This run uses the IHP SG13G2 PDK with a modified .lib file. The gates' delay, capacitance and power values were changed, so the results differ from those of the original IHP SG13G2. The other PDK files (.lef, .gds, wire RC) are unchanged.

[src/rtl/riscv_pkg.sv]
// Shared RV32 definitions used by the M-extension multiply/divide unit:
// opcode/funct7 of M instructions, funct3 operation codes, FSM encoding
// and the two 32-bit constants used by the divide special cases.
package riscv_pkg;

  localparam logic [6:0]  OPCODE_OP     = 7'b0110011;
  localparam logic [6:0]  FUNCT7_MULDIV = 7'b0000001;

  localparam logic [31:0] INT_MIN  = 32'h8000_0000;
  localparam logic [31:0] ALL_ONES = 32'hFFFF_FFFF;

  typedef enum logic [2:0] {
    F3_MUL    = 3'b000,
    F3_MULH   = 3'b001,
    F3_MULHSU = 3'b010,
    F3_MULHU  = 3'b011,
    F3_DIV    = 3'b100,
    F3_DIVU   = 3'b101,
    F3_REM    = 3'b110,
    F3_REMU   = 3'b111
  } m_funct3_e;

  typedef enum logic [1:0] {
    ST_IDLE = 2'd0,
    ST_BUSY = 2'd1,
    ST_DONE = 2'd2
  } md_state_e;

  // True when an R-type instruction belongs to the M extension.
  function automatic logic is_m_instr(input logic [6:0] opcode, input logic [6:0] funct7);
    return (opcode == OPCODE_OP) && (funct7 == FUNCT7_MULDIV);
  endfunction

endpackage

[src/rtl/muldiv_div_core.sv]
// One restoring-divide step: shift the next dividend bit into the partial
// remainder, trial-subtract the divisor, keep the difference if it did not
// go negative and shift the resulting quotient bit in. Purely combinational.
module muldiv_div_core (
  input  logic [31:0] rem_i,
  input  logic [31:0] quo_i,
  input  logic [31:0] divisor_i,
  output logic [31:0] rem_o,
  output logic [31:0] quo_o
);

  logic [32:0] shifted;
  logic [33:0] diff;
  logic        ge;

  // Trial subtraction; partial remainder is always below the divisor, so
  // the shifted value fits in 33 bits and a kept difference fits in 32.
  always_comb begin
    shifted = {rem_i, quo_i[31]};
    diff    = {1'b0, shifted} - {2'b00, divisor_i};
    ge      = ~diff[33];
    rem_o   = ge ? diff[31:0] : shifted[31:0];
    quo_o   = {quo_i[30:0], ge};
  end

endmodule

[src/rtl/ex_muldiv.sv]
// RV32M multiply/divide unit in EX: iterates 32 cycles on operand magnitudes
// (shift-add multiply, restoring divide), stalls the pipe via busy and
// presents a registered result for the one cycle done is high.
// Optional macro MULDIV_FAST_MUL_EN: single-cycle multiplier, 2-cycle multiplies.
module ex_muldiv
  import riscv_pkg::*;
(
  input  logic        clk,
  input  logic        rst,
  input  logic        start,
  input  logic [2:0]  funct3e,
  input  logic [31:0] srca,
  input  logic [31:0] srcb,
  input  logic        flush,
  output logic        busy,
  output logic        done,
  output logic [31:0] result
);

  md_state_e   state_q;
  logic [4:0]  cnt_q;
  logic [2:0]  op_q;
  logic [63:0] acc_q;
  logic [31:0] opb_q;
  logic        neg_q;
  logic        done_q;
  logic [31:0] result_q;

  logic        a_signed, b_signed, sa, sb;
  logic [31:0] a_mag, b_mag;
  logic        is_div, div_by_zero, sovf, neg_start;
  logic [31:0] special_res;

  logic [32:0] mul_sum;
  logic [63:0] mul_next;
  logic [31:0] div_rem, div_quo;
  logic [63:0] acc_d;
  logic [63:0] mul_fix;
  logic [31:0] div_sel, div_fix, fin_res;

`ifdef MULDIV_FAST_MUL_EN
  logic signed [63:0] fast_a, fast_b, fast_prod;
  logic [31:0]        fast_res;
`endif

  // Operand decode in IDLE: signedness, magnitudes and special cases.
  always_comb begin
    a_signed    = funct3e[2] ? ~funct3e[0] : (funct3e != F3_MULHU);
    b_signed    = funct3e[2] ? ~funct3e[0] : ~funct3e[1];
    sa          = a_signed & srca[31];
    sb          = b_signed & srcb[31];
    a_mag       = sa ? (~srca + 32'd1) : srca;
    b_mag       = sb ? (~srcb + 32'd1) : srcb;
    is_div      = funct3e[2];
    div_by_zero = is_div & (srcb == 32'd0);
    sovf        = is_div & ~funct3e[0] & (srca == INT_MIN) & (srcb == ALL_ONES);
    // Remainder takes the dividend's sign; everything else takes sign(a)^sign(b).
    neg_start   = (is_div & funct3e[1]) ? sa : (sa ^ sb);
    if (div_by_zero) begin
      special_res = funct3e[1] ? srca : ALL_ONES;
    end else begin
      special_res = funct3e[1] ? 32'd0 : INT_MIN;
    end
  end

`ifdef MULDIV_FAST_MUL_EN
  // Single-cycle product; only the low 64 bits are ever needed.
  always_comb begin
    fast_a    = {{32{sa}}, srca};
    fast_b    = {{32{sb}}, srcb};
    fast_prod = fast_a * fast_b;
    fast_res  = (funct3e == F3_MUL) ? fast_prod[31:0] : fast_prod[63:32];
  end
`endif

  muldiv_div_core u_div_core (
    .rem_i     (acc_q[63:32]),
    .quo_i     (acc_q[31:0]),
    .divisor_i (opb_q),
    .rem_o     (div_rem),
    .quo_o     (div_quo)
  );

  // One iteration step and the sign fix-up of the value it produces, so the
  // final result can be registered on the edge of the last iteration.
  always_comb begin
    mul_sum  = {1'b0, acc_q[63:32]} + (acc_q[0] ? {1'b0, opb_q} : 33'd0);
    mul_next = {mul_sum, acc_q[31:1]};
    acc_d    = op_q[2] ? {div_rem, div_quo} : mul_next;
    mul_fix  = neg_q ? (64'd0 - acc_d) : acc_d;
    div_sel  = op_q[1] ? acc_d[63:32] : acc_d[31:0];
    div_fix  = neg_q ? (32'd0 - div_sel) : div_sel;
    if (op_q[2]) begin
      fin_res = div_fix;
    end else if (op_q == F3_MUL) begin
      fin_res = mul_fix[31:0];
    end else begin
      fin_res = mul_fix[63:32];
    end
  end

  // Stall request: the cycle IDLE accepts an op, and every BUSY cycle.
  always_comb begin
    busy = ((state_q == ST_IDLE) & start & ~flush) | (state_q == ST_BUSY);
  end

  assign done   = done_q;
  assign result = result_q;

  // Control FSM with registered done/result; flush wins in every state.
  always_ff @(posedge clk or posedge rst) begin
    if (rst) begin
      state_q  <= ST_IDLE;
      cnt_q    <= 5'd0;
      op_q     <= 3'd0;
      acc_q    <= 64'd0;
      opb_q    <= 32'd0;
      neg_q    <= 1'b0;
      done_q   <= 1'b0;
      result_q <= 32'd0;
    end else begin
      done_q <= 1'b0;
      if (flush) begin
        state_q <= ST_IDLE;
        cnt_q   <= 5'd0;
      end else begin
        case (state_q)
          ST_IDLE: begin
            if (start) begin
              op_q  <= funct3e;
              neg_q <= neg_start;
              opb_q <= b_mag;
              acc_q <= {32'd0, a_mag};
              cnt_q <= 5'd0;
              if (div_by_zero | sovf) begin
                result_q <= special_res;
                done_q   <= 1'b1;
                state_q  <= ST_DONE;
              end
`ifdef MULDIV_FAST_MUL_EN
              else if (!is_div) begin
                result_q <= fast_res;
                done_q   <= 1'b1;
                state_q  <= ST_DONE;
              end
`endif
              else begin
                state_q <= ST_BUSY;
              end
            end
          end
          ST_BUSY: begin
            acc_q <= acc_d;
            cnt_q <= cnt_q + 5'd1;
            if (cnt_q == 5'd31) begin
              result_q <= fin_res;
              done_q   <= 1'b1;
              state_q  <= ST_DONE;
            end
          end
          ST_DONE: begin
            // A start still held here belongs to the finishing instruction.
            state_q <= ST_IDLE;
          end
          default: begin
            state_q <= ST_IDLE;
          end
        endcase
      end
    end
  end

endmodule

[config.mk]
export PLATFORM = ihp-sg13g2
export DESIGN_NAME = ex_muldiv
export DESIGN_NICKNAME = d
export VERILOG_FILES = /design/src/rtl/riscv_pkg.sv /design/src/rtl/muldiv_div_core.sv /design/src/rtl/ex_muldiv.sv
export SDC_FILE = /design/constraint.sdc
export NUM_CORES = 1
export LEC_CHECK = 0
export BUFFER_PORTS_ARGS = -buffer_cell sg13g2_buf_2
export CORE_MARGIN = 24
export CORE_UTILIZATION = 30
export CTS_BUF_LIST = sg13g2_buf_16
export DETAILED_ROUTE_END_ITERATION = 10
export LIB_FILES = /design/modified/sg13g2_stdcell_typ_1p20V_25C.lib
export PLACE_DENSITY = 0.46
export SETUP_SLACK_MARGIN = 0.15
export SLEW_MARGIN = 20
export SYNTH_ARGS = -nofsm -noshare
export SYNTH_HDL_FRONTEND = slang
export SYNTH_HIERARCHICAL = 1
export SYNTH_SLANG_ARGS = --single-unit
export TNS_END_PERCENT = 5
[constraint.sdc]
create_clock -name clk -period 2.5 [get_ports clk]
set_input_delay 0.5 -clock clk [delete_from_list [all_inputs] [get_ports clk]]
set_output_delay 0.5 -clock clk [all_outputs]
set_load 0.03 [all_outputs]
[ihp-sg13g2_excerpts/config.mk]
# Some lines of ihp-sg13g2/config.mk
# The design's config.mk overrides what is set with ?=.
export DONT_USE_CELLS += \
sg13g2_lgcp_1 \
sg13g2_sighold \
sg13g2_slgcp_1 \
sg13g2_dfrbp_2
export MIN_ROUTING_LAYER    ?= Metal2
export MAX_ROUTING_LAYER    ?= Metal5
[ihp-sg13g2_excerpts/tech.lef]
# Some lines of ihp-sg13g2/lef/sg13g2_tech.lef
LAYER Metal2
  TYPE ROUTING ;
  DIRECTION VERTICAL ;
  PITCH 0.48 ;
  WIDTH 0.20 ;
END Metal2
LAYER Metal3
  TYPE ROUTING ;
  DIRECTION HORIZONTAL ;
  PITCH 0.42 ;
  WIDTH 0.20 ;
END Metal3
LAYER Metal4
  TYPE ROUTING ;
  DIRECTION VERTICAL ;
  PITCH 0.48 ;
  WIDTH 0.20 ;
END Metal4
LAYER Metal5
  TYPE ROUTING ;
  DIRECTION HORIZONTAL ;
  PITCH 0.42 ;
  WIDTH 0.20 ;
END Metal5
# Some lines of ihp-sg13g2/lef/sg13g2_stdcell.lef
SITE CoreSite
  CLASS CORE ;
  SIZE 0.48 BY 3.78 ;
END CoreSite
[ihp-sg13g2_excerpts/setRC.tcl]
# Some lines of ihp-sg13g2/setRC.tcl
# kohm/um and pF/um, for estimates until the routed wires are extracted.
set_layer_rc -layer Metal2 -resistance 2.53519E-03 -capacitance 1.69121E-04
set_layer_rc -layer Metal3 -resistance 1.54329E-03 -capacitance 1.82832E-04
set_layer_rc -layer Metal4 -resistance 6.31424E-04 -capacitance 1.66454E-04
set_layer_rc -layer Metal5 -resistance 6.84051E-04 -capacitance 8.57431E-05
set_wire_rc -signal -resistance 2.07259E-03 -capacitance 1.73072E-04
set_wire_rc -clock -resistance 2.48603E-03 -capacitance 1.44812E-04
[ihp-sg13g2_excerpts/modified/cells.lib]
/* Modified .lib (not the original IHP SG13G2 values) */
/* Excerpt of the modified library that the flow read. It holds, for a selection of cell families,
   the type with the most instances after synthesis of the first run. Some cells of the worst setup
   path after synthesis of the first run are included. Delay tables are given for some arcs of that
   path, cut to the rows and columns near its slews and loads. Where several tables fit an arc's
   edges, the slowest sets its delay; tables that set no delay on this path are left out. The other
   tables are samples, cut to their first index points. Other cells, attributes and tables are
   omitted. */
/* /design/modified/sg13g2_stdcell_typ_1p20V_25C.lib (modified) */
library (sg13g2_stdcell_typ_1p20V_25C) {
  delay_model : table_lookup;
  capacitive_load_unit (1,pf);
  leakage_power_unit : "1pW";
  time_unit : "1ns";
  voltage_unit : "1V";
  input_threshold_pct_fall : 50;
  input_threshold_pct_rise : 50;
  nom_voltage : 1.2;
  output_threshold_pct_fall : 50;
  output_threshold_pct_rise : 50;
  slew_lower_threshold_pct_fall : 20;
  slew_lower_threshold_pct_rise : 20;
  slew_upper_threshold_pct_fall : 80;
  slew_upper_threshold_pct_rise : 80;
  power_lut_template (POWER_7x7ds1) {
    variable_1 : input_transition_time;
    variable_2 : total_output_net_capacitance;
  }
  lu_table_template (TIMING_DELAY_7x7ds1) {
    variable_1 : input_net_transition;
    variable_2 : total_output_net_capacitance;
  }
  power_lut_template (passive_POWER_7x1ds1) {
    variable_1 : input_transition_time;
  }
  cell (sg13g2_a21oi_1) {
    area : 9.072;
    cell_leakage_power : 264.442;
    pin (Y) {
      direction : "output";
      function : "!((A1*A2)+B1)";
      max_capacitance : 0.3;
    }
    pin (A1) {
      direction : "input";
      capacitance : 0.00286322;
    }
    pin (A2) {
      direction : "input";
      capacitance : 0.00289702;
    }
    pin (B1) {
      direction : "input";
      capacitance : 0.00273438;
    }
  }
  cell (sg13g2_a22oi_1) {
    area : 10.8486;
    pin (Y) {
      direction : "output";
      function : "!((A1*A2)+(B1*B2))";
      max_capacitance : 0.3;
      timing () {
        related_pin : "A1";
        timing_sense : negative_unate;
        timing_type : combinational;
        when : "(A2 * B1)";
        cell_fall (TIMING_DELAY_7x7ds1) {
          index_1 ("0.0186, 0.0966");
          index_2 ("0.001, 0.0234, 0.039");
          values ( \
            "0.0266933, 0.083802, 0.122311", \
            "0.0456517, 0.109025, 0.147784" \
          );
        }
      }
    }
    pin (A1) {
      direction : "input";
      capacitance : 0.00294843;
    }
    pin (A2) {
      direction : "input";
      capacitance : 0.00294091;
    }
    pin (B1) {
      direction : "input";
      capacitance : 0.00288598;
    }
    pin (B2) {
      direction : "input";
      capacitance : 0.00286462;
    }
  }
  cell (sg13g2_and2_1) {
    area : 9.072;
    cell_leakage_power : 306.87;
    pin (X) {
      direction : "output";
      function : "(A*B)";
      max_capacitance : 0.3;
      timing () {
        related_pin : "A";
        timing_sense : positive_unate;
        timing_type : combinational;
        cell_rise (TIMING_DELAY_7x7ds1) {
          index_1 ("0.0186, 0.0966");
          index_2 ("0.001, 0.0234");
          values ( \
            "0.0437563, 0.0891541", \
            "0.0650016, 0.111042" \
          );
        }
      }
    }
    pin (A) {
      direction : "input";
      capacitance : 0.00223745;
    }
    pin (B) {
      direction : "input";
      capacitance : 0.00223179;
    }
  }
  cell (sg13g2_buf_1) {
    area : 7.2576;
    cell_leakage_power : 121.349;
    pin (X) {
      direction : "output";
      function : "A";
      max_capacitance : 0.3;
    }
    pin (A) {
      direction : "input";
      capacitance : 0.00158437;
    }
  }
  cell (sg13g2_buf_2) {
    area : 9.072;
    pin (X) {
      direction : "output";
      function : "A";
      max_capacitance : 0.6;
      timing () {
        related_pin : "A";
        timing_sense : positive_unate;
        timing_type : combinational;
        cell_rise (TIMING_DELAY_7x7ds1) {
          index_1 ("0.0186, 0.0966, 0.174");
          index_2 ("0.001, 0.0468");
          values ( \
            "0.0342017, 0.0769832", \
            "0.0570401, 0.100481", \
            "0.0718171, 0.116162" \
          );
        }
      }
    }
    pin (A) {
      direction : "input";
      capacitance : 0.00183348;
    }
  }
  cell (sg13g2_dfrbpq_1) {
    area : 48.9888;
    cell_leakage_power : 673.881;
    pin (Q) {
      direction : "output";
      function : "IQ";
      max_capacitance : 0.3;
      timing () {
        related_pin : "CLK";
        timing_sense : non_unate;
        timing_type : rising_edge;
        cell_rise (TIMING_DELAY_7x7ds1) {
          index_1 ("0.0186, 0.0966");
          index_2 ("0.001, 0.0234");
          values ( \
            "0.139118, 0.197185", \
            "0.172556, 0.231135" \
          );
        }
      }
    }
    pin (CLK) {
      direction : "input";
      capacitance : 0.00207726;
      internal_power () {
        rise_power (passive_POWER_7x1ds1) {
          index_1 ("0.0186, 0.0966");
          values ( \
            "0.0150236, 0.0144983" \
          );
        }
      }
    }
    pin (D) {
      direction : "input";
      capacitance : 0.00106471;
    }
    pin (RESET_B) {
      direction : "input";
      capacitance : 0.00381499;
    }
    ff (IQ,IQN) {
      clear : "RESET_B'";
      clocked_on : "CLK";
      next_state : "D";
    }
  }
  cell (sg13g2_inv_1) {
    area : 5.4432;
    cell_leakage_power : 71.8236;
    pin (Y) {
      direction : "output";
      function : "!(A)";
      max_capacitance : 0.3;
      timing () {
        related_pin : "A";
        timing_sense : negative_unate;
        timing_type : combinational;
        cell_rise (TIMING_DELAY_7x7ds1) {
          index_1 ("0.0186, 0.0966");
          index_2 ("0.001, 0.0234");
          values ( \
            "0.0148066, 0.0611258", \
            "0.02868, 0.0917129" \
          );
        }
      }
    }
    pin (A) {
      direction : "input";
      capacitance : 0.00217926;
    }
  }
  cell (sg13g2_mux2_1) {
    area : 18.144;
    cell_leakage_power : 561.653;
    pin (X) {
      direction : "output";
      function : "(!S*A0)+(S*A1)";
      max_capacitance : 0.3;
      timing () {
        related_pin : "A0";
        timing_sense : positive_unate;
        timing_type : combinational;
        cell_rise (TIMING_DELAY_7x7ds1) {
          index_1 ("0.0186, 0.0966, 0.174");
          index_2 ("0.001, 0.0234");
          values ( \
            "0.0715415, 0.135491", \
            "0.103701, 0.167952", \
            "0.125585, 0.190644" \
          );
        }
      }
    }
    pin (A0) {
      direction : "input";
      capacitance : 0.00194638;
    }
    pin (A1) {
      direction : "input";
      capacitance : 0.00201923;
    }
    pin (S) {
      direction : "input";
      capacitance : 0.00353522;
    }
  }
  cell (sg13g2_nand2_1) {
    area : 7.2576;
    cell_leakage_power : 149.492;
    pin (Y) {
      direction : "output";
      function : "!(A*B)";
      max_capacitance : 0.3;
      internal_power () {
        related_pin : "B";
        rise_power (POWER_7x7ds1) {
          index_1 ("0.0186, 0.0966, 0.174");
          index_2 ("0.001, 0.0234");
          values ( \
            "0.00241687, 0.00259967", \
            "0.00222786, 0.00243101", \
            "0.002372, 0.0023546" \
          );
        }
      }
    }
    pin (A) {
      direction : "input";
      capacitance : 0.00277049;
    }
    pin (B) {
      direction : "input";
      capacitance : 0.002859;
    }
  }
  cell (sg13g2_nand4_1) {
    area : 10.8864;
    pin (Y) {
      direction : "output";
      function : "!(A*B*C*D)";
      max_capacitance : 0.3;
      timing () {
        related_pin : "C";
        timing_sense : negative_unate;
        timing_type : combinational;
        cell_rise (TIMING_DELAY_7x7ds1) {
          index_1 ("0.0186, 0.0966");
          index_2 ("0.001, 0.0234");
          values ( \
            "0.0263991, 0.0773201", \
            "0.0511051, 0.111858" \
          );
        }
      }
    }
    pin (A) {
      direction : "input";
      capacitance : 0.00275619;
    }
    pin (B) {
      direction : "input";
      capacitance : 0.00288993;
    }
    pin (C) {
      direction : "input";
      capacitance : 0.00290791;
    }
    pin (D) {
      direction : "input";
      capacitance : 0.00287937;
    }
  }
  cell (sg13g2_nor2_1) {
    area : 7.2576;
    cell_leakage_power : 129.361;
    pin (Y) {
      direction : "output";
      function : "!(A+B)";
      max_capacitance : 0.3;
    }
    pin (A) {
      direction : "input";
      capacitance : 0.0022197;
    }
    pin (B) {
      direction : "input";
      capacitance : 0.00213091;
    }
  }
  cell (sg13g2_nor4_2) {
    area : 21.7728;
    pin (Y) {
      direction : "output";
      function : "!(A+B+C+D)";
      max_capacitance : 0.6;
      timing () {
        related_pin : "B";
        timing_sense : negative_unate;
        timing_type : combinational;
        cell_rise (TIMING_DELAY_7x7ds1) {
          index_1 ("0.0186, 0.0966");
          index_2 ("0.001, 0.0468, 0.078");
          values ( \
            "0.0638412, 0.228725, 0.339434", \
            "0.0790632, 0.244745, 0.355675" \
          );
        }
      }
    }
    pin (A) {
      direction : "input";
      capacitance : 0.00420398;
    }
    pin (B) {
      direction : "input";
      capacitance : 0.00417353;
    }
    pin (C) {
      direction : "input";
      capacitance : 0.0041406;
    }
    pin (D) {
      direction : "input";
      capacitance : 0.0040398;
    }
  }
  cell (sg13g2_o21ai_1) {
    area : 9.072;
    cell_leakage_power : 179.829;
    pin (Y) {
      direction : "output";
      function : "!((A1+A2)*B1)";
      max_capacitance : 0.3;
      timing () {
        related_pin : "A1";
        timing_sense : negative_unate;
        timing_type : combinational;
        cell_rise (TIMING_DELAY_7x7ds1) {
          index_1 ("0.0186, 0.0966");
          index_2 ("0.001, 0.0234");
          values ( \
            "0.0380997, 0.127467", \
            "0.0543485, 0.145938" \
          );
        }
      }
      internal_power () {
        related_pin : "B1";
        rise_power (POWER_7x7ds1) {
          index_1 ("0.0186, 0.0966");
          index_2 ("0.001, 0.0234, 0.039");
          values ( \
            "0.00132913, 0.00173218, 0.0017262", \
            "0.00120876, 0.00154695, 0.00157753" \
          );
        }
      }
    }
    pin (A1) {
      direction : "input";
      capacitance : 0.00273096;
    }
    pin (A2) {
      direction : "input";
      capacitance : 0.00270589;
    }
    pin (B1) {
      direction : "input";
      capacitance : 0.0025998;
    }
  }
  cell (sg13g2_or2_1) {
    area : 9.072;
    cell_leakage_power : 229.79;
    pin (X) {
      direction : "output";
      function : "(A+B)";
      max_capacitance : 0.3;
    }
    pin (A) {
      direction : "input";
      capacitance : 0.00222187;
    }
    pin (B) {
      direction : "input";
      capacitance : 0.00206741;
    }
  }
  cell (sg13g2_or3_1) {
    area : 12.7008;
    pin (X) {
      direction : "output";
      function : "(A+B+C)";
      max_capacitance : 0.3;
      timing () {
        related_pin : "A";
        timing_sense : positive_unate;
        timing_type : combinational;
        cell_fall (TIMING_DELAY_7x7ds1) {
          index_1 ("0.0186, 0.0966, 0.174");
          index_2 ("0.001, 0.0234, 0.039");
          values ( \
            "0.07579, 0.118508, 0.140096", \
            "0.0911846, 0.133991, 0.155782", \
            "0.101931, 0.145412, 0.167225" \
          );
        }
      }
    }
    pin (A) {
      direction : "input";
      capacitance : 0.00233481;
    }
    pin (B) {
      direction : "input";
      capacitance : 0.00227487;
    }
    pin (C) {
      direction : "input";
      capacitance : 0.00216277;
    }
  }
  cell (sg13g2_xnor2_1) {
    area : 14.5152;
    cell_leakage_power : 338.895;
    pin (Y) {
      direction : "output";
      function : "!(A^B)";
      max_capacitance : 0.3;
      timing () {
        related_pin : "A";
        timing_sense : non_unate;
        timing_type : combinational;
        cell_fall (TIMING_DELAY_7x7ds1) {
          index_1 ("0.0186, 0.0966");
          index_2 ("0.001, 0.0234");
          values ( \
            "0.0460224, 0.13652", \
            "0.0732987, 0.171506" \
          );
        }
      }
    }
    pin (A) {
      direction : "input";
      capacitance : 0.00483474;
    }
    pin (B) {
      direction : "input";
      capacitance : 0.00437595;
    }
  }
}
# results with the modified .lib
# ---- Use of the excerpt's cells after synthesis of the first run
# cell_type count area_um2
set synth_cells_by_type {}
lappend synth_cells_by_type {nand2_1 363 2634.5}
lappend synth_cells_by_type {buf_1 338 2453.1}
lappend synth_cells_by_type {o21ai_1 330 2993.8}
lappend synth_cells_by_type {nor2_1 264 1916.0}
lappend synth_cells_by_type {a21oi_1 198 1796.3}
lappend synth_cells_by_type {xnor2_1 153 2220.8}
lappend synth_cells_by_type {dfrbpq_1 140 6858.4}
lappend synth_cells_by_type {inv_1 134 729.4}
lappend synth_cells_by_type {a22oi_1 73 791.9}
lappend synth_cells_by_type {buf_2 65 589.7}
lappend synth_cells_by_type {mux2_1 62 1124.9}
lappend synth_cells_by_type {and2_1 57 517.1}
lappend synth_cells_by_type {nand4_1 42 457.2}
lappend synth_cells_by_type {or2_1 25 226.8}
lappend synth_cells_by_type {or3_1 23 292.1}
lappend synth_cells_by_type {nor4_2 9 196.0}
lappend synth_cells_by_type {{types not in the excerpt (25)} 604 7237.6}
lappend synth_cells_by_type {{all cells} 2880 33035.7}

# ---- Slew, load and delay along the worst setup path after synthesis of the first run
# Ideal clock, no wire load.
dict set report synth_launch {
  path_kind {reg2reg}
  launch_clk_at_ns 0.0000
}
# cell_type pins edge_in_out input_transition_ns load_pF arc_delay_ns
set synth_path_arcs {}
lappend synth_path_arcs {dfrbpq_1 {CLK -> Q} {rise -> rise} 0.0000 0.0140 0.1648}
lappend synth_path_arcs {buf_16 {A -> X} {rise -> rise} 0.0597 0.0146 0.0479}
lappend synth_path_arcs {nand2b_2 {A_N -> Y} {rise -> rise} 0.0120 0.0057 0.0565}
lappend synth_path_arcs {nand4_1 {C -> Y} {rise -> fall} 0.0233 0.0067 0.0999}
lappend synth_path_arcs {or4_1 {A -> X} {fall -> fall} 0.0884 0.0028 0.1235}
lappend synth_path_arcs {nand4_1 {C -> Y} {fall -> rise} 0.0236 0.0027 0.0319}
lappend synth_path_arcs {buf_4 {A -> X} {rise -> rise} 0.0314 0.0181 0.0560}
lappend synth_path_arcs {a22oi_1 {B1 -> Y} {rise -> fall} 0.0219 0.0056 0.0357}
lappend synth_path_arcs {a21oi_2 {A1 -> Y} {fall -> rise} 0.0398 0.0206 0.0651}
lappend synth_path_arcs {a21o_2 {B1 -> X} {rise -> rise} 0.0672 0.0087 0.0548}
lappend synth_path_arcs {a22oi_1 {A1 -> Y} {rise -> fall} 0.0216 0.0027 0.0317}
lappend synth_path_arcs {o21ai_1 {A1 -> Y} {fall -> rise} 0.0280 0.0061 0.0604}
lappend synth_path_arcs {{[... 10 more ...]} n/a n/a n/a n/a n/a}
lappend synth_path_arcs {buf_2 {A -> X} {fall -> fall} 0.0509 0.0168 0.0595}
lappend synth_path_arcs {or4_1 {B -> X} {fall -> fall} 0.0241 0.0069 0.1175}
lappend synth_path_arcs {nor4_2 {B -> Y} {fall -> rise} 0.0311 0.0019 0.0694}
lappend synth_path_arcs {buf_2 {A -> X} {rise -> rise} 0.0478 0.0157 0.0566}
lappend synth_path_arcs {nand3_1 {A -> Y} {rise -> fall} 0.0271 0.0018 0.0408}
lappend synth_path_arcs {buf_2 {A -> X} {fall -> fall} 0.0333 0.0104 0.0491}
lappend synth_path_arcs {or3_1 {A -> X} {fall -> fall} 0.0182 0.0018 0.0772}
lappend synth_path_arcs {buf_2 {A -> X} {fall -> fall} 0.0175 0.0108 0.0450}
lappend synth_path_arcs {a221oi_1 {A2 -> Y} {fall -> rise} 0.0183 0.0071 0.1037}
lappend synth_path_arcs {xnor2_1 {A -> Y} {rise -> fall} 0.0941 0.0028 0.0803}
lappend synth_path_arcs {a221oi_1 {A2 -> Y} {fall -> rise} 0.0416 0.0022 0.0828}
lappend synth_path_arcs {nand2b_1 {A_N -> Y} {rise -> rise} 0.0584 0.0011 0.0547}
dict set report synth_capture {
  arrival_time_ns 2.2885
  required_time_ns 2.3978
  path_slack_ns 0.1093
}

# results with the modified .lib
==> impl_metrics.tcl, run 1 <==
set metrics [dict create \
    start_util_pct 30.3 \
    rsz0062_at_grt "yes" \
    cts-htree-levels 5 \
    synth_cells 2880 \
    tapCellCount 0 \
    worst-path-max-fanout 4 \
    cts_hold_buffers 0 \
    crit_type "register to register" \
    place_congestion 0.478 \
    layout.nets 3125 \
    dpl.hpwl_um 79300 \
    grt_usage_pct 8.49 \
    cts_buffers 49 \
    whs_path_depth 2 \
    grt_max_degree 17 \
    wl_per_cell_um 31.0 \
    synth_area_sq_um 33000 \
    hold_ws_ps 222 \
    area_growth_pct 9.15 \
    ioPinCount 105 \
    reg2regPathDepth 33 \
    seq_area_sq_um 6860 \
    worstPathRequired_ps 2550 \
    arrival_ps 2510 \
    grt_overflow 0 \
    yosysWarningCount 4 \
    dp_worst_setup_slack_ps -118 \
    io_buffers 104 \
    syn_area_per_cell_sq_um 11.5 \
    cts.reportedPaths.clkPinSlew_ps 10 \
    wl_um 95100 \
    seqPwrFrac_pct 31.4 \
    clkPwrFrac_pct 29.5 \
    finalCriticalPeriod_ps 2460 \
    hold_violations 0 \
    slowest_delay_ps 160 \
    p_leak_nw 6930 \
    first_pass_iters 5 \
    seq_area_frac_synth_pct 20.8 \
    p_comb_share_pct 39.1 \
    vdd.ir_drop.worst_uv 13300 \
    core_sq_um 109000 \
    setup.worst_path.start "opb_q[5]$_DFFE_PP0P_" \
    die-width_um 380 \
    remaining_drc_errors 0 \
    total_power_mw 17.0 \
    root_buffer "buf_16" \
    drv_fanout 1 \
    drv_slew 0 \
    setup_slack_ps 43.5 \
    grt_pass1_wl_um 142000 \
    antenna_cells 0 \
    fp.dieArea_sq_um 144000 \
    outcome "finished with violations" \
    cap_viol_max_count 0 \
    rows 87 \
    cp-start-kind "register" \
    viasPerCell 6.49 \
    synth-seq-cells 140 \
    finalSetupViolations 0 \
    synth_flop_cell "dfrbpq_1" \
    cts_tree "done" \
    hold_class "register to register" \
    r2r-start "opb_q[5]$_DFFE_PP0P_" \
    finalCritPeriodShare_pct 98.3 \
    cts_sinks 140 \
    tns_ps 0 \
    clockBufferDepth 3 \
    synth_nets 2951 \
    powerDensity_nw_per_um2 472 \
    end_kind "register" \
    p_int_mw 12.2 \
    grt_antenna_before_repair 2 \
    max_freq_mhz 407 \
    power.share.switching_pct 28.5 \
    maxSlewHeadroom_pct 78.9 \
    grt_pass1_vias 19294 \
    final_core_util_pct 33.1 \
    drive_gt1_share_pct 8.06 \
    worst_pin_slew_ps 530 \
    via_count 19877 \
    synth_cell_types 41 \
    crit_top_cell "buf_2" \
    clk_latency_ps 160 \
    violations "max-fanout violations" \
    endpoint "result[30]$_DFFE_PP0P_" \
    multi_input_comb_area_sq_um 21700 \
    r2r_end "result[30]$_DFFE_PP0P_" \
    fillers 7513 \
    timing.reg2reg.setup_slack_ps 40 \
    skew_ps 5.54 \
    power.switching_mw 4.86 \
    drtIter0Drc 1163 \
    ant_nets 0 \
    cpMaxStageDelayCell "dfrbpq_2" \
    die_y_um 380 \
]
-- worst max-delay path: cells and delay by family, from the launching register on --
kind,cells,cell delay (ps)
buffers and inverters,9,470
and+or+nand+nor,13,930
xor gates and xnor gates,2,160
DFF,1,160
AOI/OAI and AO/OA,9,620
-- cells in the mapped netlist, types with 23 or more instances --
library cell | number | area, sq um
nor2b_1 | 47 | 426
nor3_1 | 68 | 617
xor2_1 | 66 | 958
nand3_1 | 83 | 753
nor4_1 | 29 | 316
a221oi_1 | 68 | 987
nand2_1 | 363 | 2630
a21oi_1 | 198 | 1800
dfrbpq_1 | 140 | 6860
mux2_1 | 62 | 1120
or2_1 | 25 | 227
buf_2 | 65 | 590
and3_1 | 23 | 292
a22oi_1 | 73 | 792
buf_1 | 338 | 2450
inv_1 | 134 | 729
xnor2_1 | 153 | 2220
o21ai_1 | 330 | 2990
nand2b_1 | 84 | 762
nand4_1 | 42 | 457
nor2_1 | 264 | 1920
a21o_1 | 45 | 572
and2_1 | 57 | 517
or3_1 | 23 | 292
buf_4 | 29 | 421
-- repair_timing --
action,in CTS,in global routing
endpoints found under the setup margin,20,33
setup buffers,33,33
pin swaps,33,46
resized for setup,17,30
-- kinds of logic (layout without fill, tap and decap cells) --
family	Yosys count	count (layout)	share of synthesized area, %
simple gates	1157	1157	30.1
compound gates	717	717	21.7
buf+inv	582	766	14.0
xor+xnor	219	219	9.62
flops	140	140	20.8
mux	65	65	3.75
-- metal layers --
metal,vias to the layer above,wire length [um],global-route usage [%]
Metal1,10041,-,-
Metal2,9242,51500,21.5
Metal3,588,40100,13.2
Metal4,6,3480,0.108
Metal5,-,21,0
-- final cells by class --
| cell class | instances | area share [%] |
|---|---|---|
| multi-input cells | 2158 | 60.2 |
| clock buffers | 49 | 6.16 |
| repair buffers | 570 | 12.4 |
| inverters | 135 | 2.04 |
| flip-flops and latches | 140 | 19.0 |
| clock inverters | 12 | 0.181 |
-- sequential cells by signal, summed over array words and instances (netlist names) --
| name | count |
|---|---|
| acc_q | 64 |
| cnt_q | 5 |
| done | 1 |
| neg_q | 1 |
| op_q | 3 |
| opb_q | 32 |
| result | 32 |
| state_q | 2 |
-- worst min-delay path by stage --
stage,slack [ps],endpoint,startpoint
global route,230,result[4]$_DFFE_PP0P_,result[4]$_DFFE_PP0P_
global placement,220,result[11]$_DFFE_PP0P_,result[11]$_DFFE_PP0P_
floorplan,210,cnt_q[4]$_DFFE_PP0P_,cnt_q[4]$_DFFE_PP0P_
finish,220,result[0]$_DFFE_PP0P_,result[0]$_DFFE_PP0P_
CTS,220,result[0]$_DFFE_PP0P_,result[0]$_DFFE_PP0P_
detailed placement,220,result[0]$_DFFE_PP0P_,result[0]$_DFFE_PP0P_
-- layout by cell type, fill, tap and decap left out, drive strengths merged, types with 12 or more instances in the layout --
cell type and n:
xnor2 153, nor2 265, or2 28, nand4 42
buf 619, nor2b 48, a22oi 73, nor4 38
dfrbpq 140, nand3b 12, nand3 83, nand2b 87
nor3 71, a21oi 200, inv 147, or3 23
mux2 62, nand2 363, and2 57, o21ai 330
and3 23, a21o 46, xor2 66, a221oi 68
-- power by group through the flow --
stage	Clock (mW)	Combinational [mW]	Sequential (mW)
2_1_floorplan	0	4.88	5.37
3_3_place_gp	0	6.43	5.36
3_5_place_dp	0	6.47	5.37
4_1_cts	5.03	6.59	5.35
5_1_grt	5.15	7.37	5.41
6_report	5.02	6.66	5.35
-- through the flow --
step | std cells | cell area, sq um
4_1_cts | 3031 | 35700
5_1_grt | 3064 | 36100
3_3_place_gp | 2937 | 33000
2_1_floorplan | 2880 | 33000
6_report | 3064 | 36100
3_5_place_dp | 2937 | 33000
Power figures use the tool's default switching activity.
==> run 2, diff against run 1 <==
--- a/config.mk
+++ b/config.mk
@@ -11,11 +11,9 @@
 export CTS_BUF_LIST = sg13g2_buf_16
 export DETAILED_ROUTE_END_ITERATION = 10
 export LIB_FILES = /design/modified/sg13g2_stdcell_typ_1p20V_25C.lib
-export PLACE_DENSITY = 0.46
 export SETUP_SLACK_MARGIN = 0.15
 export SLEW_MARGIN = 20
 export SYNTH_ARGS = -nofsm -noshare
 export SYNTH_HDL_FRONTEND = slang
-export SYNTH_HIERARCHICAL = 1
 export SYNTH_SLANG_ARGS = --single-unit
 export TNS_END_PERCENT = 5
# results with the modified .lib
==> run 2 against run 1 <==
The flow still finishes with violations (max-fanout violations). Register-to-register slack better by 240 ps. Largest power group unchanged. Hold slack better by 3.6 ps. Core utilization down 0.29 points. Final cell count down 2.5%. Critical path type is now input pin to register. Design area down 2.3%. Non-clock buffer count down 105.
==> impl_metrics.tcl, run 2 <==
set metrics [dict create \
    outcome "finished with violations" \
    violations "max-fanout violations" \
    power.switching_mw 6.08 \
    synth_cell_types 36 \
    syn_area_per_cell_sq_um 11.3 \
    p_comb_share_pct 43.8 \
    ant_nets 0 \
    fillers 7348 \
    crit_type "input pin to register" \
    worst-path-max-fanout 8 \
    wl_per_cell_um 29.9 \
    wl_um 89300 \
    die_y_um 379 \
    crit_top_cell "nor4_1" \
    dpl.hpwl_um 73300 \
    root_buffer "buf_16" \
    path_cells "buf_2, or4_1, nor4_1, and4_1, nand3b_1, nor4_2, nand3_1, nor4_1, nand2b_1, nor4_1, nand2b_2, or3_1, nor4_1, nor3_1, or2_1, buf_1, nor2_1, nand3_1, mux2_1, nand4_1" \
    layout.nets 3048 \
    dp_worst_setup_slack_ps 63.4 \
    skew_ps 6.91 \
    rsz0062_at_grt "yes" \
    drive_gt1_share_pct 6.70 \
    clk_latency_ps 150 \
    grt_max_degree 17 \
    worstPathRequired_ps 2550 \
    netlist.area_leader.share_pct 20.9 \
    setup_slack_ps 259 \
    cap_viol_max_count 0 \
    area_growth_pct 7.19 \
    cts_sinks 140 \
    largest_register_ffs 64 \
    finalSetupViolations 0 \
    metal2_length_um 47300 \
    clkPwrFrac_pct 26.4 \
    die-width_um 379 \
    synth_top_cells_by_count "359 x buf_1, 350 x nand2_1, 321 x o21ai_1" \
    cts-htree-levels 5 \
    power.share.switching_pct 31.8 \
    final_common_cell "nand2_1" \
    synth-seq-cells 140 \
    grt_pass1_vias 18879 \
    first_pass_iters 5 \
    antenna_cells 0 \
    slowest_delay_ps 160 \
    drtIter0Drc 1831 \
    final_cell_mix "350 x nand2_1, 340 x buf_1, 321 x o21ai_1" \
    cp-start-kind "input pin" \
    hold_class "register to register" \
    drv_fanout 1 \
    tns_ps 0 \
    synth.area.top_cells "dfrbpq_1 21%, o21ai_1 8.9%, buf_1 7.9%, nand2_1 7.7%, a21oi_1 6.2%" \
    synth.most_common_cell "buf_1" \
    start_util_pct 30.6 \
    tapCellCount 0 \
    powerDensity_nw_per_um2 542 \
    seqPwrFrac_pct 29.8 \
    metal4_length_um 8000 \
    viasPerCell 6.95 \
    fp.dieArea_sq_um 144000 \
    io_buffers 104 \
    seq_area_frac_synth_pct 20.9 \
    synth_flop_cell "dfrbpq_1" \
    grt_overflow 0 \
    hold_violations 0 \
    max_freq_mhz 446 \
    drv_slew 0 \
    cts.reportedPaths.clkPinSlew_ps 10 \
    grt_pass1_wl_um 134000 \
    yosysWarningCount 1 \
    finalCritPeriodShare_pct 89.7 \
    vdd.ir_drop.worst_uv 10000 \
    grt_usage_pct 7.88 \
    cts_tree "done" \
    synth_area_sq_um 32900 \
    place_congestion 0.492 \
    core_sq_um 108000 \
    grt_antenna_before_repair 1 \
    wl_metal3_um 33900 \
    largest-register "acc_q" \
    yosysTopAreaCell "dfrbpq_1" \
    cts_buffers 49 \
    end_kind "register" \
    worst_pin_slew_ps 334 \
    synth_cells 2904 \
    finalCriticalPeriod_ps 2240 \
    clockBufferDepth 3 \
    remaining_drc_errors 0 \
    cpMaxStageDelayCell "nor4_1" \
    via_count 20758 \
    synth_nets 2975 \
    p_leak_nw 6870 \
    final_core_util_pct 32.8 \
    maxSlewHeadroom_pct 86.7 \
    ioPinCount 105 \
    arrival_ps 2290 \
    rows 86 \
    p_int_mw 13.0 \
]
==> run 2: cell count changes after synthesis, moves of 12 or more <==
cell      delta
a21oi_1     +28
a221oi_1    -12
buf_1       +21
inv_1       -17
nand2_1     -13
nor2_1      +13
nor3_1      +22
nor4_1      +20
xnor2_1     -37
==> run 2: layer usage <==
metal | global-route usage (%) | up-vias | share of wire, %
Metal5 | 0 | - | 0.052
Metal4 | 0.173 | 12 | 9.0
Metal3 | 10.7 | 1046 | 38
Metal2 | 21.8 | 9647 | 53
Metal1 | - | 10053 | -
==> run 2: path summary, 6_finish.rpt <==
kind | depth (start not counted) | slack [ps] | start | end
worst min-delay path | 2 | 230 | result[8]$_DFFE_PP0P_ | result[8]$_DFFE_PP0P_
max in group asynchronous | 7 | 1350 | rst | acc_q[60]$_DFFE_PP0P_
worst min register to register | 2 | 230 | result[8]$_DFFE_PP0P_ | result[8]$_DFFE_PP0P_
worst max-delay path | 20 | 260 | srca[0] | result[31]$_DFFE_PP0P_
min in group asynchronous | 2 | 570 | rst | opb_q[4]$_DFFE_PP0P_
worst max register to register | 25 | 280 | acc_q[40]$_DFFE_PP0P_ | result[21]$_DFFE_PP0P_
==> run 2: layout make-up <==
type / count / area (sq um) / share of cell area [%]
inverter: 118 / 648 / 1.84
timing repair buffer: 465 / 3600 / 10.2
sequential: 140 / 6860 / 19.5
multi-input combinational: 2203 / 21800 / 62.0
clock inverter: 12 / 65.3 / 0.185
clock buffer: 49 / 2220 / 6.31
==> run 2: logic make-up (layout without fill, tap and decap cells) <==
| group | after synthesis | in the layout | share of synthesized area, % |
|---|---|---|---|
| AO/OA/AOI/OAI | 732 | 732 | 22.1 |
| multiplexers | 56 | 56 | 3.21 |
| flip-flops | 140 | 140 | 20.9 |
| AND/OR/NAND/NOR | 1235 | 1235 | 33.0 |
| XOR/XNOR | 180 | 180 | 7.95 |
| buffers and inverters | 561 | 644 | 12.8 |
==> run 2: power by group through the flow <==
stage	combinational [mW]	clock (mW)	sequential [mW]
floorplan	6.52	0	5.49
detailed placement	8.19	0	5.72
CTS	8.23	5.04	5.70
finish	8.36	5.04	5.70
global placement	8.13	0	5.71
global route	9.15	5.16	5.78
==> run 2: metrics by stage <==
stage          power (mW)  hold slack (ps)  cells  cell area [sq um]
6_report             19.1              226   2987              35200
5_1_grt              20.1              236   2987              35200
4_1_cts              19.0              227   2976              35100
3_5_place_dp         13.9              223   2915              32800
3_3_place_gp         13.8              222   2915              32800
2_1_floorplan        12.0              211   2904              32900
==> run 2: what timing repair did <==
| action | in CTS | in global routing |
|---|---|---|
| hold buffers | 0 | 0 |
| endpoints found under the setup margin | 0 | 30 |
| setup buffers | 0 | 11 |
| endpoints found under the hold margin | 0 | 0 |
| gates resized for setup | 0 | 9 |
==> run 2: critical path: cells and delay by family <==
kind          cells  cell delay (ps)
buf+inv           2              130
mux               1              110
simple gates     17             1570
==> run 3, diff against run 2 <==
--- a/config.mk
+++ b/config.mk
@@ -11,6 +11,7 @@
 export CTS_BUF_LIST = sg13g2_buf_16
 export DETAILED_ROUTE_END_ITERATION = 10
 export LIB_FILES = /design/modified/sg13g2_stdcell_typ_1p20V_25C.lib
+export RECOVER_POWER = 50
 export SETUP_SLACK_MARGIN = 0.15
 export SLEW_MARGIN = 20
 export SYNTH_ARGS = -nofsm -noshare
# results with the modified .lib
==> run 3 against run 2 <==
The flow still finishes with violations (max-fanout violations). Critical path type unchanged. Critical endpoint unchanged. Worst setup slack better by 2.0 ps. Global-route usage stayed put. Wire length hardly changed. Non-clock buffer count stayed put. Core utilization is 0.061 points lower. Die area stayed put. Register-to-register slack hardly changed. Clock power hardly changed. Clock-buffer cell count stayed put. Maximum frequency hardly changed. Critical path depth stayed put. Clock skew is 0.50 ps higher.
==> impl_metrics.tcl, run 3 (same netlist as run 2, synthesis figures left out) <==
set metrics [dict create \
    grt_max_degree 17 \
    ant_nets 0 \
    cts-htree-levels 5 \
    path_buf_inv 2 \
    first_pass_iters 7 \
    place_congestion 0.492 \
    clockBufferDepth 3 \
    crit_family "simple AND/OR/NAND/NOR gates" \
    die-width_um 379 \
    skew_ps 7.42 \
    arrival_ps 2290 \
    start_util_pct 30.6 \
    drv_fanout 1 \
    violations "max-fanout violations" \
    dpl.hpwl_um 73300 \
    timing.reg2reg.setup_slack_ps 270 \
    cts_hold_buffers 0 \
    setup_slack_ps 261 \
    r2r_end "result[21]$_DFFE_PP0P_" \
    hold_end "result[8]$_DFFE_PP0P_" \
    via_count 20746 \
    largest-register "acc_q" \
    grt_usage_pct 7.88 \
    powerDensity_nw_per_um2 541 \
    cts_tree "done" \
    largest_register_ffs 64 \
    path_cells "buf_2, or4_1, nor4_1, and4_1, nand3b_1, nor4_2, nand3_1, nor4_1, nand2b_1, nor4_1, nand2b_2, or3_1, nor4_1, nor3_1, or2_1, buf_1, nor2_1, nand3_1, mux2_1, nand4_1" \
    min-delay-start "result[8]$_DFFE_PP0P_" \
    area_growth_pct 7.00 \
    slowest_delay_ps 160 \
    worst-path-max-fanout 8 \
    fp.dieArea_sq_um 144000 \
    outcome "finished with violations" \
    hold_violations 0 \
    vdd.ir_drop.worst_uv 10200 \
    cp-start-kind "input pin" \
    wl_um 89400 \
    io_buffers 104 \
    power.share.switching_pct 31.9 \
    final_common_cell "buf_1" \
    finalCritPeriodShare_pct 89.6 \
    dp_worst_setup_slack_ps 63.4 \
    rsz0062_at_grt "yes" \
    reg2regPathDepth 25 \
    rows 86 \
    max_freq_mhz 447 \
    crit_type "input pin to register" \
    seqPwrFrac_pct 29.9 \
    finalSetupViolations 0 \
    final_cell_mix "376 x buf_1, 350 x nand2_1, 321 x o21ai_1" \
    grt_overflow 0 \
    layout.nets 3048 \
    tapCellCount 0 \
    p_comb_share_pct 43.6 \
    worst_pin_slew_ps 354 \
    cts.reportedPaths.clkPinSlew_ps 10 \
    worstPathRequired_ps 2550 \
    grt_pass1_vias 18879 \
    grt_pass1_wl_um 134000 \
    cts_sinks 140 \
    remaining_drc_errors 0 \
    r2r-start "acc_q[40]$_DFFE_PP0P_" \
    drive_gt1_share_pct 5.49 \
    antenna_cells 0 \
    end_kind "register" \
    drv_slew 0 \
    maxSlewHeadroom_pct 85.9 \
    p_leak_nw 6870 \
    root_buffer "buf_16" \
    crit_top_cell "nor4_1" \
    power.switching_mw 6.08 \
    whs_path_depth 2 \
    drtIter0Drc 1810 \
    core_sq_um 108000 \
    fillers 7367 \
    clkPwrFrac_pct 26.4 \
    p_int_mw 13.0 \
    ioPinCount 105 \
    cts_buffers 49 \
    hold_class "register to register" \
    cpMaxStageDelayCell "nor4_1" \
    cap_viol_max_count 0 \
    grt_antenna_before_repair 1 \
    finalCriticalPeriod_ps 2240 \
    clk_latency_ps 150 \
    tns_ps 0 \
    wl_per_cell_um 29.9 \
    viasPerCell 6.95 \
    die_y_um 379 \
]
==> run 3: changes by cell type in the layout (fill, tap and decap cells not counted) <==
cell	change
buf_2	-36
buf_1	+36
==> run 3: routing by layer <==
metal	part of all wire [%]	global-route usage, %	vias to the layer above	wire length, um
Metal5	0.13	0	-	115
Metal4	8.7	0.173	20	7750
Metal3	38	10.7	978	33900
Metal2	53	21.8	9698	47600
Metal1	-	-	10050	-
==> run 3: what timing repair did <==
item | 4_1_cts | 5_1_grt
setup endpoints to repair | 0 | 30
hold endpoints to repair | 0 | 0
setup buffers | 0 | 11
resized for setup | 0 | 9
==> run 3: tightest hold or removal path: stages (launching register included) <==
cell      delay, ps
dfrbpq_1        150
nor2_1           30
a21oi_1          20
==> run 3: cell type report <==
class | instances | area (sq um) | share of cell area [%]
clock buffer | 49 | 2220 | 6.32
clock inverter | 12 | 65.3 | 0.186
inverter | 118 | 648 | 1.84
multi-input combinational | 2203 | 21800 | 62.1
sequential | 140 | 6860 | 19.5
timing repair buffer | 465 | 3540 | 10.1
==> run 3: how the worst max path moves through the flow <==
| stage | to | start | slack (ps) | cells past startpoint |
|---|---|---|---|---|
| floorplan | result[31]$_DFFE_PP0P_ | srca[1] | 320 | 25 |
| global placement | result[31]$_DFFE_PP0P_ | srcb[3] | 100 | 21 |
| detailed placement | result[31]$_DFFE_PP0P_ | srcb[1] | 60 | 21 |
| CTS | result[21]$_DFFE_PP0P_ | opb_q[9]$_DFFE_PP0P_ | 240 | 26 |
| global route | result[31]$_DFFE_PP0P_ | acc_q[40]$_DFFE_PP0P_ | 150 | 23 |
| finish | result[31]$_DFFE_PP0P_ | srca[0] | 260 | 20 |
==> run 3: stage by stage <==
stage                     power [mW]  area, sq um  util (%)  instances  hold slack, ps
after floorplan                 12.0        32900         -       2904             211
after global placement          13.8        32800      30.5       2915             222
final                           19.0        35200      32.7       2987             224
after CTS                       19.0        35100      32.6       2976             227
after global routing            20.0        35200      32.7       2987             235
after detailed placement        13.9        32800      30.5       2915             223
==> run 3: power groups by stage <==
stage | clock (mW) | sequential [mW] | combinational [mW]
after detailed placement | 0 | 5.72 | 8.19
after global routing | 5.16 | 5.77 | 9.10
after CTS | 5.04 | 5.70 | 8.23
final | 5.03 | 5.70 | 8.30
after global placement | 0 | 5.71 | 8.13
after floorplan | 0 | 5.49 | 6.52
